## src/rtl/game_io_pkg.sv

```systemverilog
// Shared definitions for the game I/O interrupt controller: register offsets, source bits,
// FSM encoding and the fixed-priority picker.
package game_io_pkg;

  localparam logic [7:0] RegStatus   = 8'd0;
  localparam logic [7:0] RegMask     = 8'd1;
  localparam logic [7:0] RegCause    = 8'd2;
  localparam logic [7:0] RegTickCtrl = 8'd3;
  localparam logic [7:0] RegOverrun  = 8'd4;
  localparam logic [7:0] NumRegs     = 8'd5;

  localparam int unsigned SrcTick = 0;
  localparam int unsigned SrcColl = 1;
  localparam int unsigned SrcBtn  = 2;
  localparam int unsigned SrcExt  = 3;

  localparam int unsigned TickDivDefault = 50_000_000;
  localparam int unsigned TICK_W         = $clog2(TickDivDefault);

  typedef enum logic [1:0] {
    StIdle    = 2'd0,
    StAssert  = 2'd1,
    StService = 2'd2
  } irq_state_e;

  // Highest first: collision, tick, ext, button.
  function automatic logic [3:0] prio_pick(input logic [3:0] req);
    logic [3:0] one_hot;
    one_hot = '0;
    if (req[SrcColl])      one_hot[SrcColl] = 1'b1;
    else if (req[SrcTick]) one_hot[SrcTick] = 1'b1;
    else if (req[SrcExt])  one_hot[SrcExt]  = 1'b1;
    else if (req[SrcBtn])  one_hot[SrcBtn]  = 1'b1;
    return one_hot;
  endfunction

endpackage

```

## src/rtl/game_irq_ctrl_if.sv

```systemverilog
// KCPSM6-side port bus and interrupt handshake of the game interrupt controller.
interface game_irq_ctrl_if;
  logic [7:0] port_id;
  logic [7:0] out_port;
  logic       write_strobe;
  logic       interrupt;
  logic       interrupt_ack;
  logic [7:0] irq_rdata;
  logic       irq_rsel;

  modport master (
    output port_id, out_port, write_strobe, interrupt_ack,
    input  interrupt, irq_rdata, irq_rsel
  );

  modport slave (
    input  port_id, out_port, write_strobe, interrupt_ack,
    output interrupt, irq_rdata, irq_rsel
  );
endinterface

```

## src/rtl/game_irq_ctrl_tick.sv

```systemverilog
// Game tick counter: counts while enabled, wraps at TICK_DIV-1 with a one-cycle wrap pulse.
module game_tick_timer #(
  parameter int unsigned TICK_DIV = 50_000_000,
  parameter int unsigned Width    = 26
) (
  input  logic clk,
  input  logic rst,
  input  logic en,
  input  logic clr,
  output logic wrap
);

  localparam logic [Width-1:0] Last = Width'(TICK_DIV - 1);

  logic [Width-1:0] cnt_q, cnt_d;

  always_comb begin
    wrap  = en && !clr && (cnt_q == Last);
    cnt_d = cnt_q;
    if (clr)       cnt_d = '0;
    else if (wrap) cnt_d = '0;
    else if (en)   cnt_d = cnt_q + 1'b1;
  end

  always_ff @(posedge clk) begin
    if (rst) cnt_q <= '0;
    else     cnt_q <= cnt_d;
  end

endmodule

```

## src/rtl/game_irq_ctrl.sv

```systemverilog
// Interrupt controller for KCPSM6: latches four event sources, masks, arbitrates by fixed
// priority and runs the interrupt/ack/EOI handshake behind a small port-mapped window.
module game_irq_ctrl
  import game_io_pkg::*;
#(
  parameter int unsigned TICK_DIV  = 50_000_000,
  parameter logic [7:0]  BASE_PORT = 8'h10
) (
  input  logic             clk,
  input  logic             rst,
  input  logic             collision_detect,
  input  logic [3:0]       db_btns,
  input  logic             irq_ext,
  game_irq_ctrl_if.slave   bus
);

  localparam int unsigned TickW = (TICK_DIV > 1) ? $clog2(TICK_DIV) : 1;

  logic       coll_q, ext_q;
  logic [3:0] btns_q;
  logic [3:0] pending_q, pending_d;
  logic [3:0] mask_q, mask_d;
  logic [3:0] cause_q, cause_d;
  logic [3:0] overrun_q, overrun_d;
  logic       tick_en_q, tick_en_d;
  logic [7:0] rdata_q, rdata_d;
  logic       rsel_q;
  irq_state_e state_q, state_d;

  logic [3:0] ev, claim, status_clr, ovr_clr;
  logic [7:0] off;
  logic       in_win, tick_wrap, irq;
  logic       wr_status, wr_mask, wr_cause, wr_tick, wr_overrun, eoi;

  game_tick_timer #(
    .TICK_DIV (TICK_DIV),
    .Width    (TickW)
  ) u_tick (
    .clk  (clk),
    .rst  (rst),
    .en   (tick_en_q),
    .clr  (wr_tick),
    .wrap (tick_wrap)
  );

  // Offset arithmetic wraps, so anything below BASE_PORT lands far outside the window.
  assign off    = bus.port_id - BASE_PORT;
  assign in_win = off < NumRegs;

  assign wr_status  = bus.write_strobe && (off == RegStatus);
  assign wr_mask    = bus.write_strobe && (off == RegMask);
  assign wr_cause   = bus.write_strobe && (off == RegCause);
  assign wr_tick    = bus.write_strobe && (off == RegTickCtrl);
  assign wr_overrun = bus.write_strobe && (off == RegOverrun);
  assign eoi        = wr_cause;

  always_comb begin
    ev          = '0;
    ev[SrcTick] = tick_wrap;
    ev[SrcColl] = collision_detect && !coll_q;
    ev[SrcBtn]  = |(db_btns & ~btns_q);
    ev[SrcExt]  = irq_ext && !ext_q;
  end

  always_comb begin
    state_d = state_q;
    cause_d = cause_q;
    claim   = '0;
    irq     = 1'b0;
    unique case (state_q)
      StIdle: begin
        if (|(pending_q & mask_q)) begin
          claim   = prio_pick(pending_q & mask_q);
          cause_d = claim;
          state_d = StAssert;
        end
      end
      StAssert: begin
        irq = 1'b1;
        if (bus.interrupt_ack) state_d = StService;
      end
      StService: begin
        if (eoi) begin
          cause_d = '0;
          state_d = StIdle;
        end
      end
      default: state_d = StIdle;
    endcase
  end

  // A fresh event always wins over a clear; a bit being cleared or claimed is not an overrun.
  always_comb begin
    status_clr = wr_status  ? bus.out_port[3:0] : 4'b0;
    ovr_clr    = wr_overrun ? bus.out_port[3:0] : 4'b0;
    pending_d  = (pending_q & ~status_clr & ~claim) | ev;
    overrun_d  = (overrun_q & ~ovr_clr) | (ev & pending_q & ~status_clr & ~claim);
    mask_d     = wr_mask ? bus.out_port[3:0] : mask_q;
    tick_en_d  = wr_tick ? bus.out_port[0] : tick_en_q;
  end

  always_comb begin
    rdata_d = '0;
    if (in_win) begin
      case (off)
        RegStatus:   rdata_d = {4'b0, pending_q};
        RegMask:     rdata_d = {4'b0, mask_q};
        RegCause:    rdata_d = {4'b0, cause_q};
        RegTickCtrl: rdata_d = {7'b0, tick_en_q};
        RegOverrun:  rdata_d = {4'b0, overrun_q};
        default:     rdata_d = '0;
      endcase
    end
  end

  always_ff @(posedge clk) begin
    if (rst) begin
      coll_q    <= 1'b0;
      btns_q    <= '0;
      ext_q     <= 1'b0;
      pending_q <= '0;
      mask_q    <= '0;
      cause_q   <= '0;
      overrun_q <= '0;
      tick_en_q <= 1'b0;
      rdata_q   <= '0;
      rsel_q    <= 1'b0;
      state_q   <= StIdle;
    end else begin
      coll_q    <= collision_detect;
      btns_q    <= db_btns;
      ext_q     <= irq_ext;
      pending_q <= pending_d;
      mask_q    <= mask_d;
      cause_q   <= cause_d;
      overrun_q <= overrun_d;
      tick_en_q <= tick_en_d;
      rdata_q   <= rdata_d;
      rsel_q    <= in_win;
      state_q   <= state_d;
    end
  end

  assign bus.interrupt = irq;
  assign bus.irq_rdata = rdata_q;
  assign bus.irq_rsel  = rsel_q;

endmodule

```

## src/flat_wrapper.sv

```systemverilog
// flat-port wrapper written by rule: the top's interface ports become plain ports
module game_irq_ctrl_flat import game_io_pkg::*;
#(
  parameter int unsigned TICK_DIV  = 50_000_000,
  parameter logic [7:0]  BASE_PORT = 8'h10
)
  (clk, rst, collision_detect, db_btns, irq_ext, bus_port_id, bus_out_port, bus_write_strobe, bus_interrupt_ack, bus_interrupt, bus_irq_rdata, bus_irq_rsel);
  game_irq_ctrl_if bus_i ();
  input  logic clk;
  input  logic rst;
  input  logic collision_detect;
  input  logic [3:0] db_btns;
  input  logic irq_ext;
  input wire logic [$bits(bus_i.port_id)-1:0] bus_port_id;
  input wire logic [$bits(bus_i.out_port)-1:0] bus_out_port;
  input wire logic [$bits(bus_i.write_strobe)-1:0] bus_write_strobe;
  input wire logic [$bits(bus_i.interrupt_ack)-1:0] bus_interrupt_ack;
  output wire logic [$bits(bus_i.interrupt)-1:0] bus_interrupt;
  output wire logic [$bits(bus_i.irq_rdata)-1:0] bus_irq_rdata;
  output wire logic [$bits(bus_i.irq_rsel)-1:0] bus_irq_rsel;
  assign bus_i.port_id = bus_port_id;
  assign bus_i.out_port = bus_out_port;
  assign bus_i.write_strobe = bus_write_strobe;
  assign bus_i.interrupt_ack = bus_interrupt_ack;
  assign bus_interrupt = bus_i.interrupt;
  assign bus_irq_rdata = bus_i.irq_rdata;
  assign bus_irq_rsel = bus_i.irq_rsel;
  game_irq_ctrl #(.TICK_DIV(TICK_DIV), .BASE_PORT(BASE_PORT)) u_core (.clk(clk), .rst(rst), .collision_detect(collision_detect), .db_btns(db_btns), .irq_ext(irq_ext), .bus(bus_i));
endmodule
```

## config.mk

```make
export PLATFORM = asap7
export DESIGN_NAME = game_irq_ctrl_flat
export DESIGN_NICKNAME = d
export VERILOG_FILES = /design/src/rtl/game_io_pkg.sv /design/src/rtl/game_irq_ctrl_if.sv /design/src/rtl/game_irq_ctrl_tick.sv /design/src/rtl/game_irq_ctrl.sv /design/src/flat_wrapper.sv
export SDC_FILE = /design/constraint.sdc
export NUM_CORES = 1
export LEC_CHECK = 0
export ABC_AREA = 0
export CORE_UTILIZATION = 55
export CORNER = TC
export DETAILED_ROUTE_END_ITERATION = 10
export DONT_BUFFER_PORTS = 1
export PLACE_DENSITY = 0.76
export SLEW_MARGIN = 0
export SYNTH_ARGS = -nofsm -noshare
export SYNTH_HDL_FRONTEND = slang
export SYNTH_SLANG_ARGS = --single-unit
```

## constraint.sdc

```tcl
# times in ps, capacitances in fF
create_clock -name clk -period 310 [get_ports clk]
set_input_delay 46.5 -clock clk [delete_from_list [all_inputs] [get_ports clk]]
set_output_delay 46.5 -clock clk [all_outputs]
set_load 1 [all_outputs]
```

==> results of run 1 <==
timing repair:
| action | CTS | global route |
|---|---|---|
| setup buffers | 0 | 2 |
| hold buffers | 19 | 3 |
| endpoints found under the hold margin | 24 | 2 |
| endpoints found under the setup margin | 0 | 1 |
| resized for setup | 0 | 1 |
power groups by stage:
| stage | combinational (uW) | clock [uW] | sequential (uW) |
|---|---|---|---|
| 2_1_floorplan | 27.7 | 0 | 229 |
| 3_3_place_gp | 25.7 | 0 | 230 |
| 3_5_place_dp | 25.8 | 0 | 230 |
| 4_1_cts | 31.8 | 156 | 220 |
| 5_1_grt | 34.4 | 161 | 221 |
| 6_report | 32.9 | 155 | 221 |
Yosys cell counts:
cell type,count,share of area (%)
AOI221x1_ASAP7_75t_R,1,0.51
BUFx3_ASAP7_75t_R,1,0.22
BUFx2_ASAP7_75t_R,13,2.4
AO21x1_ASAP7_75t_R,11,2.4
OR3x1_ASAP7_75t_R,26,5.7
NAND2x1_ASAP7_75t_R,30,6.6
AND3x1_ASAP7_75t_R,10,2.2
AND4x1_ASAP7_75t_R,2,0.51
AOI211x1_ASAP7_75t_R,2,0.88
OR4x1_ASAP7_75t_R,18,4.6
AND2x2_ASAP7_75t_R,11,2.4
OA211x2_ASAP7_75t_R,9,2.6
OR2x2_ASAP7_75t_R,12,2.6
NOR2x1_ASAP7_75t_R,12,2.6
OAI21x1_ASAP7_75t_R,12,3.5
AOI21x1_ASAP7_75t_R,5,1.5
INVx1_ASAP7_75t_R,23,2.5
NOR3x1_ASAP7_75t_R,1,0.40
OA21x2_ASAP7_75t_R,10,2.6
TIELOx1_ASAP7_75t_R,1,0.11
OR5x1_ASAP7_75t_R,5,1.5
OAI22x1_ASAP7_75t_R,1,0.37
OA22x2_ASAP7_75t_R,1,0.37
AND2x4_ASAP7_75t_R,5,1.8
AO32x1_ASAP7_75t_R,2,0.59
XOR2x2_ASAP7_75t_R,5,2.0
DFFHQNx1_ASAP7_75t_R,56,41
BUFx6f_ASAP7_75t_R,3,1.1
AND3x2_ASAP7_75t_R,16,4.1
AO22x1_ASAP7_75t_R,1,0.33
metal layers:
metal / vias up / track usage, % / routed length (um)
M1: 1110 / - / -
M2: 1482 / 17.9 / 281
M3: 134 / 13.4 / 297
M4: 15 / 3.23 / 77
M5: 0 / 1.84 / 14
M6: 0 / 0 / 0
M7: - / 0 / 0
area by class of cell:
| class | instances | area, um2 |
|---|---|---|
| Fill cell | 368 | 26.4 |
| Tap cell | 62 | 1.81 |
| Clock buffer | 7 | 1.24 |
| Sequential cell | 56 | 16.3 |
| Tie cell | 4 | 0.175 |
| Clock inverter | 1 | 0.102 |
| Multi-Input combinational cell | 208 | 21.0 |
| Timing Repair Buffer | 36 | 2.89 |
| Inverter | 23 | 1.01 |
registers in the layout (all words and copies together), names as in the netlist:
register	count
u_core.u_tick.cnt_q	26
u_core.btns_q	4
u_core.bus.irq_rdata	4
u_core.cause_q	4
u_core.mask_q	4
u_core.overrun_q	4
u_core.pending_q	4
u_core.state_q	2
u_core.bus.irq_rsel	1
u_core.coll_q	1
u_core.ext_q	1
u_core.tick_en_q	1
worst register-to-register path, stage delays in order (launching register included):
cell	delay, ps
DFFHQNx1_ASAP7_75t_R	69
OR3x1_ASAP7_75t_R	41
OR4x1_ASAP7_75t_R	47
OR4x1_ASAP7_75t_R	44
OA211x2_ASAP7_75t_R	49
BUFx6f_ASAP7_75t_R	29
AND2x4_ASAP7_75t_R	24
through the flow:
step	area (um2)	util [%]	instances
3_3_place_gp	41.4	58.4	365
5_1_grt	44.6	62.8	397
6_report	44.6	62.8	397
2_1_floorplan	40.0	-	308
3_5_place_dp	41.4	58.4	365
4_1_cts	44.2	62.2	392
cell families after synthesis:
family / Yosys count / share of synthesized area, %
simple gates: 148 / 35.1
flops: 56 / 41.0
xor+xnor: 5 / 2.01
buf+inv: 40 / 6.22
compound gates: 55 / 15.6
other cells: 1 / 0.110
worst min-delay path by stage:
| stage | to | slack (ps) | cells past startpoint |
|---|---|---|---|
| final | u_core.overrun_q[2] | 3 | 3 |
| after global routing | u_core.overrun_q[2] | 1 | 3 |
| after CTS | u_core.overrun_q[0] | 0.4 | 3 |
| after detailed placement | u_core.cause_q[0] | 45 | 1 |
| after global placement | u_core.cause_q[0] | 44 | 1 |
| after floorplan | u_core.btns_q[0] | 53 | 1 |
==> implementation parameters, run 1 <==
Parameter                              Value

Run status
  Result of the run ... complete, no violations

Clocking
  Clock Path Buffers ... 2
  H-tree depth ... 2
  Clock buffer count from CTS ... 5
  Clk root buf ... BUFx2_ASAP7_75t_R
  Clock tree from TritonCTS ... built
  Clock Sinks ... 56
  Clock Pin Slew Worst Setup and Hold Paths ... 55 ps
  Clock insertion delay at the later pin of the skew report ... 62 ps

Logic synthesis
  Register bit count reported by yosys ... 56
  Area of the mapped netlist ... 39.9 um2
  Mean post-synth cell area ... 0.131 um2
  Cells after Synth ... 305
  Yosys warnings ... 1
  Cell variety after synth ... 30
  Seq/Total Area, Yosys ... 41.0%

Worst setup path
  Required time at the endpoint of the critical path ... 374 ps
  Logic depth of the worst setup path including buffers ... 6
  Capture point of the critical path ... u_core.u_tick.cnt_q[10]
  Critical path type ... flop to flop
  FF-to-FF path depth ... 6
  Family with the most delay on the worst path ... simple AND/OR/NAND/NOR gates
  CP max stage delay ... 69 ps
  Arrival @ worst endpoint ... 363 ps
  Critical-path maximum fanout ... 14
  Critical Path Slowest Stage Cell ... DFFHQNx1_ASAP7_75t_R
  Crit end category ... flop
  Endpoint of the worst register-to-register path ... u_core.u_tick.cnt_q[10]
  Critical path startpoint category ... flop
  Critical Path, Cell by Cell ... OR3x1 -> OR4x1 -> OR4x1 -> OA211x2 -> BUFx6f -> AND2x4
  Reg-to-reg critical path startpoint ... u_core.u_tick.cnt_q[13]
  Total buffers and inverters traversed by the critical path ... 1
  Reg2reg setup slack ... 11 ps
  Cell repeated most along the worst path ... OR4x1_ASAP7_75t_R
  Launch point of the worst path ... u_core.u_tick.cnt_q[13]

Timing
  Worst-margin pin slew ... 71.5 ps
  Post-route clock skew ... 7.85 ps
  Slew Viols, Final ... 0
  Tcrit/Tclk final ... 96.5%
  Final TNS setup ... 0 ps
  Setup Viol. Count Final ... 0
  RSZ-0062 raised after global routing ... false
  Hold violation total from the final report ... 0
  FMAX ... 3340 MHz
  Relative max-transition margin ... 77.6%
  Fin crit period ... 299 ps
  Final worst slack ... 11.0 ps
  Hold WS ... 3.12 ps

Power and ir drop
  Net switching power figure ... 93.5 uW
  Power density over the cells ... 9160 nW/um2
  Sum of internal, switching and leakage power ... 408 uW
  Combinational group share of total power ... 8.1%
  Int Power ... 315 uW
  Clock share of power ... 38.0%
  Switching share of power ... 22.9%
  Sequential Power Share ... 54.0%
  Maximum vdd ir drop ... 2910 uV
  Leakage power of the design ... 0.0410 uW

GRT
  Wire length of the first global-routing pass ... 1.09 mm
  Vias in the first global route ... 2456
  Overall routing resource usage ... 7.43%
  Largest net degree at the start of global routing ... 20
  Remaining Overflow, GRT ... 0

Final layout
  Commonest non-fill, non-tap cell in the layout ... DFFHQNx1_ASAP7_75t_R
  Net total in the final layout ... 360
  Top library cells by usage in the layout, fill and taps aside ... 55 x DFFHQNx1_ASAP7_75t_R, 30 x NAND2x1_ASAP7_75t_R, 27 x BUFx2_ASAP7_75t_R
  # diodes ... 0
  Share of layout cells above drive strength 1 ... 34.0%
  Area delta synth->final ... 11.8%

Placement
  Worst slack, placed ... 9.69 ps
  Port Buffers ... 0
  Routability-driven placement congestion ratio ... 0.548
  Final HPWL DP ... 487 um

Route
  DR iter-0 viols ... 65
  Routed Wire Length ... 670 um
  Routed WL per cell ... 1.69 um
  Vias post-DR ... 2741
  Number of detailed-route iterations in the first pass ... 2
  Vias per cell ... 6.90
  Post-route DRC violation count ... 0
  Detail Route Antenna Nets ... 0

Flow run
  Max-cap viol count ... 0

Die
  Vertical die dimension ... 10.5 um
  Die area ... 111 um2
  Initial core utilization ... 56.2%
  Row Count ... 31
  Core footprint ... 71.0 um2
  Horizontal extent of the die ... 10.5 um
  I/O pin cnt ... 36

Worst hold path
  Worst hold-check path type ... input port to flop
  Startpoint of the tightest hold check path ... bus_out_port[2]
Note: power is estimated with default switching activity, not from simulation.
==> run 2, diff against run 1 <==
--- a/config.mk
+++ b/config.mk
@@ -10,7 +10,7 @@
 export CORNER = TC
 export DETAILED_ROUTE_END_ITERATION = 10
 export DONT_BUFFER_PORTS = 1
-export PLACE_DENSITY = 0.76
+export PLACE_DENSITY = 0.84
 export SLEW_MARGIN = 0
 export SYNTH_ARGS = -nofsm -noshare
 export SYNTH_HDL_FRONTEND = slang
==> run 2 against run 1 <==
Against the previous run:
- via count about the same
- cell area increased by 1.2%
- combinational power about the same
- largest cell class unchanged
- highest routed layer unchanged
==> implementation parameters, run 2 (synthesized netlist as in run 1, its figures left out) <==
Parameter                              Value

Run status
  Result of the run ... complete, no violations

Die
  Horizontal extent of the die ... 10.5 um
  Initial core utilization ... 56.2%
  Die area ... 111 um2
  Core footprint ... 71.0 um2
  Vertical die dimension ... 10.5 um
  Row Count ... 31
  I/O pin cnt ... 36

Clocking
  Clock Path Buffers ... 2
  Post-cts resize count ... 0
  Clock buffer count from CTS ... 5
  Clk root buf ... BUFx2_ASAP7_75t_R
  H-tree depth ... 2
  Clock insertion delay at the later pin of the skew report ... 63 ps
  Clock tree from TritonCTS ... built
  Clock Sinks ... 56
  Clock Pin Slew Worst Setup and Hold Paths ... 56 ps

Timing
  Fin crit period ... 304 ps
  Setup Viol. Count Final ... 0
  FMAX ... 3290 MHz
  Tcrit/Tclk final ... 98.2%
  Slew Viols, Final ... 0
  Post-route clock skew ... 7.80 ps
  Worst-margin pin slew ... 70.7 ps
  Relative max-transition margin ... 77.9%
  Hold violation total from the final report ... 0
  Final worst slack ... 5.64 ps

Worst setup path
  FF-to-FF path depth ... 6
  Reg-to-reg critical path startpoint ... u_core.u_tick.cnt_q[1]
  Critical path type ... flop to flop
  Launch point of the worst path ... u_core.u_tick.cnt_q[1]
  Critical-path maximum fanout ... 10
  Critical path startpoint category ... flop
  Required time at the endpoint of the critical path ... 374 ps
  Endpoint of the worst register-to-register path ... u_core.u_tick.cnt_q[21]
  Reg2reg setup slack ... 6 ps
  Capture point of the critical path ... u_core.u_tick.cnt_q[21]
  Arrival @ worst endpoint ... 369 ps
  Crit end category ... flop

Route
  Routed Wire Length ... 686 um
  Vias post-DR ... 2739
  Number of detailed-route iterations in the first pass ... 3
  Vias per cell ... 6.80
  Post-route DRC violation count ... 0
  DR iter-0 viols ... 24
  Detail Route Antenna Nets ... 0
  Routed WL per cell ... 1.70 um

Final layout
  Utilization after layout ... 63.6%
  FILL cells ... 355
  Max reg flops ... 26
  Net total in the final layout ... 366
  Share of layout cells above drive strength 1 ... 34.9%
  Top library cells by usage in the layout, fill and taps aside ... 56 x DFFHQNx1_ASAP7_75t_R, 30 x NAND2x1_ASAP7_75t_R, 28 x BUFx2_ASAP7_75t_R
  Commonest non-fill, non-tap cell in the layout ... DFFHQNx1_ASAP7_75t_R
  # diodes ... 0
  Area delta synth->final ... 13.2%
  Multi-input gate area ... 21.0 um2
  Register area ... 16.3 um2
  Largest Register ... u_core.u_tick.cnt_q

Power and ir drop
  Leakage power of the design ... 0.0421 uW
  Power density over the cells ... 9060 nW/um2
  Maximum vdd ir drop ... 3820 uV

GRT
  Wire length of the first global-routing pass ... 1.12 mm
  Remaining Overflow, GRT ... 0
  Largest net degree at the start of global routing ... 20
  Overall routing resource usage ... 7.79%
  Vias in the first global route ... 2502

Placement
  Routability-driven placement congestion ratio ... 0.548
  Final HPWL DP ... 493 um
  Worst slack, placed ... 8.96 ps
  Port Buffers ... 0

Flow run
  Max-cap viol count ... 0

Worst hold path
  Worst hold-check path type ... input port to flop
[run 2: area by class of cell]
cell class                      instances  share of cell area (%)
Clock buffer                            7                    2.75
Clock inverter                          1                   0.226
Inverter                               23                    2.23
Multi-Input combinational cell        208                    46.6
Sequential cell                        56                    36.2
Tap cell                               62                    4.01
Tie cell                                4                   0.388
Timing Repair Buffer                   42                    7.66
[run 2: where the power goes]
part | internal [uW] | leakage [uW] | switching [uW]
clock network | 82.7 | 0.00190 | 72.5
logic | 15.9 | 0.0279 | 17.3
registers | 216 | 0.0123 | 3.93
[run 2: layer usage]
| metal | GRT usage (%) | wire length, um | up-vias |
|---|---|---|---|
| M3 | 14.5 | 311 | 153 |
| M1 | - | - | 1122 |
| M5 | 2.49 | 18 | 0 |
| M4 | 2.46 | 75 | 16 |
| M7 | 0 | 0 | - |
| M2 | 18.6 | 280 | 1448 |
| M6 | 0 | 0 | 0 |
[run 2: through the flow]
step | power [uW] | hold slack (ps) | setup TNS [ps] | instance area [um2] | cells
after floorplan | 257 | 52.5 | 0 | 40.0 | 308
after global placement | 256 | 43.5 | 0 | 41.6 | 366
after detailed placement | 256 | 43.7 | 0 | 41.6 | 366
after CTS | 408 | 2.12 | 0 | 44.6 | 397
after global routing | 417 | 1.72 | -1.47 | 45.1 | 403
final | 409 | 5.41 | 0 | 45.1 | 403
[run 2: critical path: stages, from the launching register on]
cell and delay, ps:
DFFHQNx1_ASAP7_75t_R 71, OR4x1_ASAP7_75t_R 51, OR2x2_ASAP7_75t_R 30, OR4x1_ASAP7_75t_R 44, OA211x2_ASAP7_75t_R 57, BUFx6f_ASAP7_75t_R 32, AND2x4_ASAP7_75t_R 21
[run 2: worst min path at each step]
stage | end | slack, ps | startpoint | cells after the start
2_1_floorplan | u_core.btns_q[0] | 53 | db_btns[0] | 1
5_1_grt | u_core.overrun_q[1] | 2 | bus_out_port[1] | 3
3_5_place_dp | u_core.cause_q[0] | 44 | rst | 1
4_1_cts | u_core.overrun_q[2] | 2 | bus_out_port[2] | 3
6_report | u_core.overrun_q[1] | 5 | bus_out_port[1] | 3
3_3_place_gp | u_core.cause_q[0] | 44 | rst | 1
[run 2: repair_timing]
item,CTS,global route
setup endpoints to repair,1,2
cloned,0,0
pin swaps,0,1
endpoints found under the hold margin,24,3
hold buffers,21,2
setup buffers,2,4
==> run 3, diff against run 2 <==
--- a/config.mk
+++ b/config.mk
@@ -10,7 +10,8 @@
 export CORNER = TC
 export DETAILED_ROUTE_END_ITERATION = 10
 export DONT_BUFFER_PORTS = 1
-export PLACE_DENSITY = 0.84
+export PLACE_DENSITY_LB_ADDON = 0.05
+export RECOVER_POWER = 25
 export SLEW_MARGIN = 0
 export SYNTH_ARGS = -nofsm -noshare
 export SYNTH_HDL_FRONTEND = slang
==> run 3 against run 2 <==
Against the previous run:
- sequential power barely moved
- cell area fell by 1.4%
- power fell by 15%
- via count barely moved
- routed wire length fell by 0.73%
- core utilization fell by 0.88 points
- non-clock buffer count rose by 1
- register-to-register slack got worse by 2 ps
- setup slack got worse by 1.6 ps
- fmax fell by 0.54%
==> implementation parameters, run 3 (synthesized netlist as in run 1, its figures left out) <==
Parameter                              Value

Run status
  Result of the run ... complete, no violations

Clocking
  Clock Path Buffers ... 2
  H-tree depth ... 2
  Clock tree from TritonCTS ... built
  Clk root buf ... BUFx2_ASAP7_75t_R
  Clock insertion delay at the later pin of the skew report ... 61 ps
  Clock Pin Slew Worst Setup and Hold Paths ... 54 ps
  Clock Sinks ... 56
  Clock buffer count from CTS ... 5

Placement
  Routability-driven placement congestion ratio ... 0.545
  Final HPWL DP ... 504 um
  Post-Place Cells ... 367
  Port Buffers ... 0
  Post-place instance area ... 41.7 um2

Worst setup path
  FF-to-FF path depth ... 7
  Reg-to-reg critical path startpoint ... u_core.u_tick.cnt_q[10]
  Family with the most delay on the worst path ... simple AND/OR/NAND/NOR gates
  CP max stage delay ... 74 ps
  Critical Path, Cell by Cell ... BUFx3 -> NAND2x1 -> OR5x1 -> OR4x1 -> OA211x2 -> BUFx6f -> AND2x4
  Total buffers and inverters traversed by the critical path ... 2
  Critical-path maximum fanout ... 10
  Arrival @ worst endpoint ... 371 ps
  Endpoint of the worst register-to-register path ... u_core.u_tick.cnt_q[18]
  Crit end category ... flop
  Critical Path Slowest Stage Cell ... DFFHQNx1_ASAP7_75t_R
  Reg2reg setup slack ... 4 ps
  Required time at the endpoint of the critical path ... 375 ps
  Critical path startpoint category ... flop
  Critical path type ... flop to flop

Route
  Vias post-DR ... 2740
  Vias per cell ... 6.78
  Detail Route Antenna Nets ... 0
  WL M4 ... 76 um
  Post-route DRC violation count ... 0
  Routed WL per cell ... 1.69 um
  Routed Wire Length ... 681 um
  M2 layer wirelength in the final routing ... 307 um
  Routed length on M3 ... 284 um
  Number of detailed-route iterations in the first pass ... 3
  DR iter-0 viols ... 33

Final layout
  FILL cells ... 374
  Commonest non-fill, non-tap cell in the layout ... DFFHQNx1_ASAP7_75t_R
  Final non-filler cell total ... 404
  Register area ... 16.3 um2
  Multi-input gate area ... 21.0 um2
  Max reg flops ... 26
  Top library cells by usage in the layout, fill and taps aside ... 56 x DFFHQNx1_ASAP7_75t_R, 30 x NAND2x1_ASAP7_75t_R, 29 x BUFx2_ASAP7_75t_R
  Net total in the final layout ... 367
  Utilization after layout ... 62.7%
  Area delta synth->final ... 11.6%
  # diodes ... 0
  Post-route cell area ... 44.5 um2
  Share of layout cells above drive strength 1 ... 35.1%
  Largest Register ... u_core.u_tick.cnt_q

Die
  I/O pin cnt ... 36
  Vertical die dimension ... 10.5 um
  Horizontal extent of the die ... 10.5 um
  Die area ... 111 um2
  Initial core utilization ... 56.2%
  Core footprint ... 71.0 um2
  Row Count ... 31

Timing
  Relative max-transition margin ... 77.4%
  Hold violation total from the final report ... 0
  Hold WS ... 4.17 ps
  Final TNS setup ... 0 ps
  FMAX ... 3270 MHz
  Post-route clock skew ... 7.42 ps
  Fin crit period ... 306 ps
  Setup Viol. Count Final ... 0
  Tcrit/Tclk final ... 98.7%
  Slew Viols, Final ... 0
  Worst-margin pin slew ... 72.3 ps

Worst hold path
  Endpoint with the worst hold slack ... u_core.overrun_q[3]
  Worst hold path cell count ... 3
  Startpoint of the tightest hold check path ... bus_out_port[3]
  Worst hold-check path type ... input port to flop

GRT
  Remaining Overflow, GRT ... 0
  Vias in the first global route ... 2457
  Wire length of the first global-routing pass ... 1.11 mm
  Overall routing resource usage ... 7.70%
  Largest net degree at the start of global routing ... 20

Power and ir drop
  Leakage power of the design ... 0.0411 uW
  Power density over the cells ... 7830 nW/um2
  Maximum vdd ir drop ... 2280 uV

Flow run
  Max-cap viol count ... 0
## run 3: worst max path at each step
stage	startpoint	to	slack, ps	cells after the start
5_1_grt	u_core.u_tick.cnt_q[10]	u_core.u_tick.cnt_q[18]	-3	7
6_report	u_core.u_tick.cnt_q[10]	u_core.u_tick.cnt_q[18]	4	7
4_1_cts	u_core.u_tick.cnt_q[11]	u_core.u_tick.cnt_q[21]	0.8	5
3_3_place_gp	u_core.u_tick.cnt_q[10]	u_core.u_tick.cnt_q[21]	10	5
3_5_place_dp	u_core.u_tick.cnt_q[10]	u_core.u_tick.cnt_q[21]	8	5
2_1_floorplan	u_core.u_tick.cnt_q[10]	u_core.u_tick.cnt_q[21]	6	5
## run 3: report_power, final
group          switching (uW)  leakage, uW  internal [uW]  total [uW]
sequential               4.01       0.0123            216         220
clock                    72.3     0.000674           22.7        94.9
combinational            17.2       0.0280           15.9        33.2
## run 3: routing by layer
| layer | track usage (%) | part of all wire [%] | up-vias |
|---|---|---|---|
| M6 | 0 | 0 | 0 |
| M3 | 13.1 | 42 | 140 |
| M5 | 1.61 | 1.8 | 0 |
| M1 | - | - | 1124 |
| M4 | 3.12 | 11 | 13 |
| M2 | 20.0 | 45 | 1463 |
| M7 | 0 | 0 | - |
## run 3: stage by stage
stage / setup WS [ps] / total power [uW]
after floorplan: 6.19 / 257
after global placement: 9.64 / 256
after detailed placement: 7.83 / 256
after CTS: 0.838 / 349
after global routing: -3.03 / 357
final: 4.00 / 349
## run 3: timing repair
action                     4_1_cts  5_1_grt
setup endpoints to repair        0       13
gates resized for setup          0        0
setup buffers                    0        7
hold buffers                    21        1
hold endpoints to repair        24        1
## run 3: worst register-to-register path: stages, from the launching register on
cell                  delay [ps]
DFFHQNx1_ASAP7_75t_R          74
BUFx3_ASAP7_75t_R             26
NAND2x1_ASAP7_75t_R            9
OR5x1_ASAP7_75t_R             49
OR4x1_ASAP7_75t_R             46
OA211x2_ASAP7_75t_R           55
BUFx6f_ASAP7_75t_R            29
AND2x4_ASAP7_75t_R            23
## run 3: area by class of cell
type / instances / area share [%]
Timing Repair Buffer: 43 / 7.93
Tie cell: 4 / 0.393
Sequential cell: 56 / 36.7
Tap cell: 62 / 4.06
Multi-Input combinational cell: 208 / 47.2
Clock inverter: 3 / 0.623
Inverter: 23 / 2.26
Clock buffer: 5 / 0.819
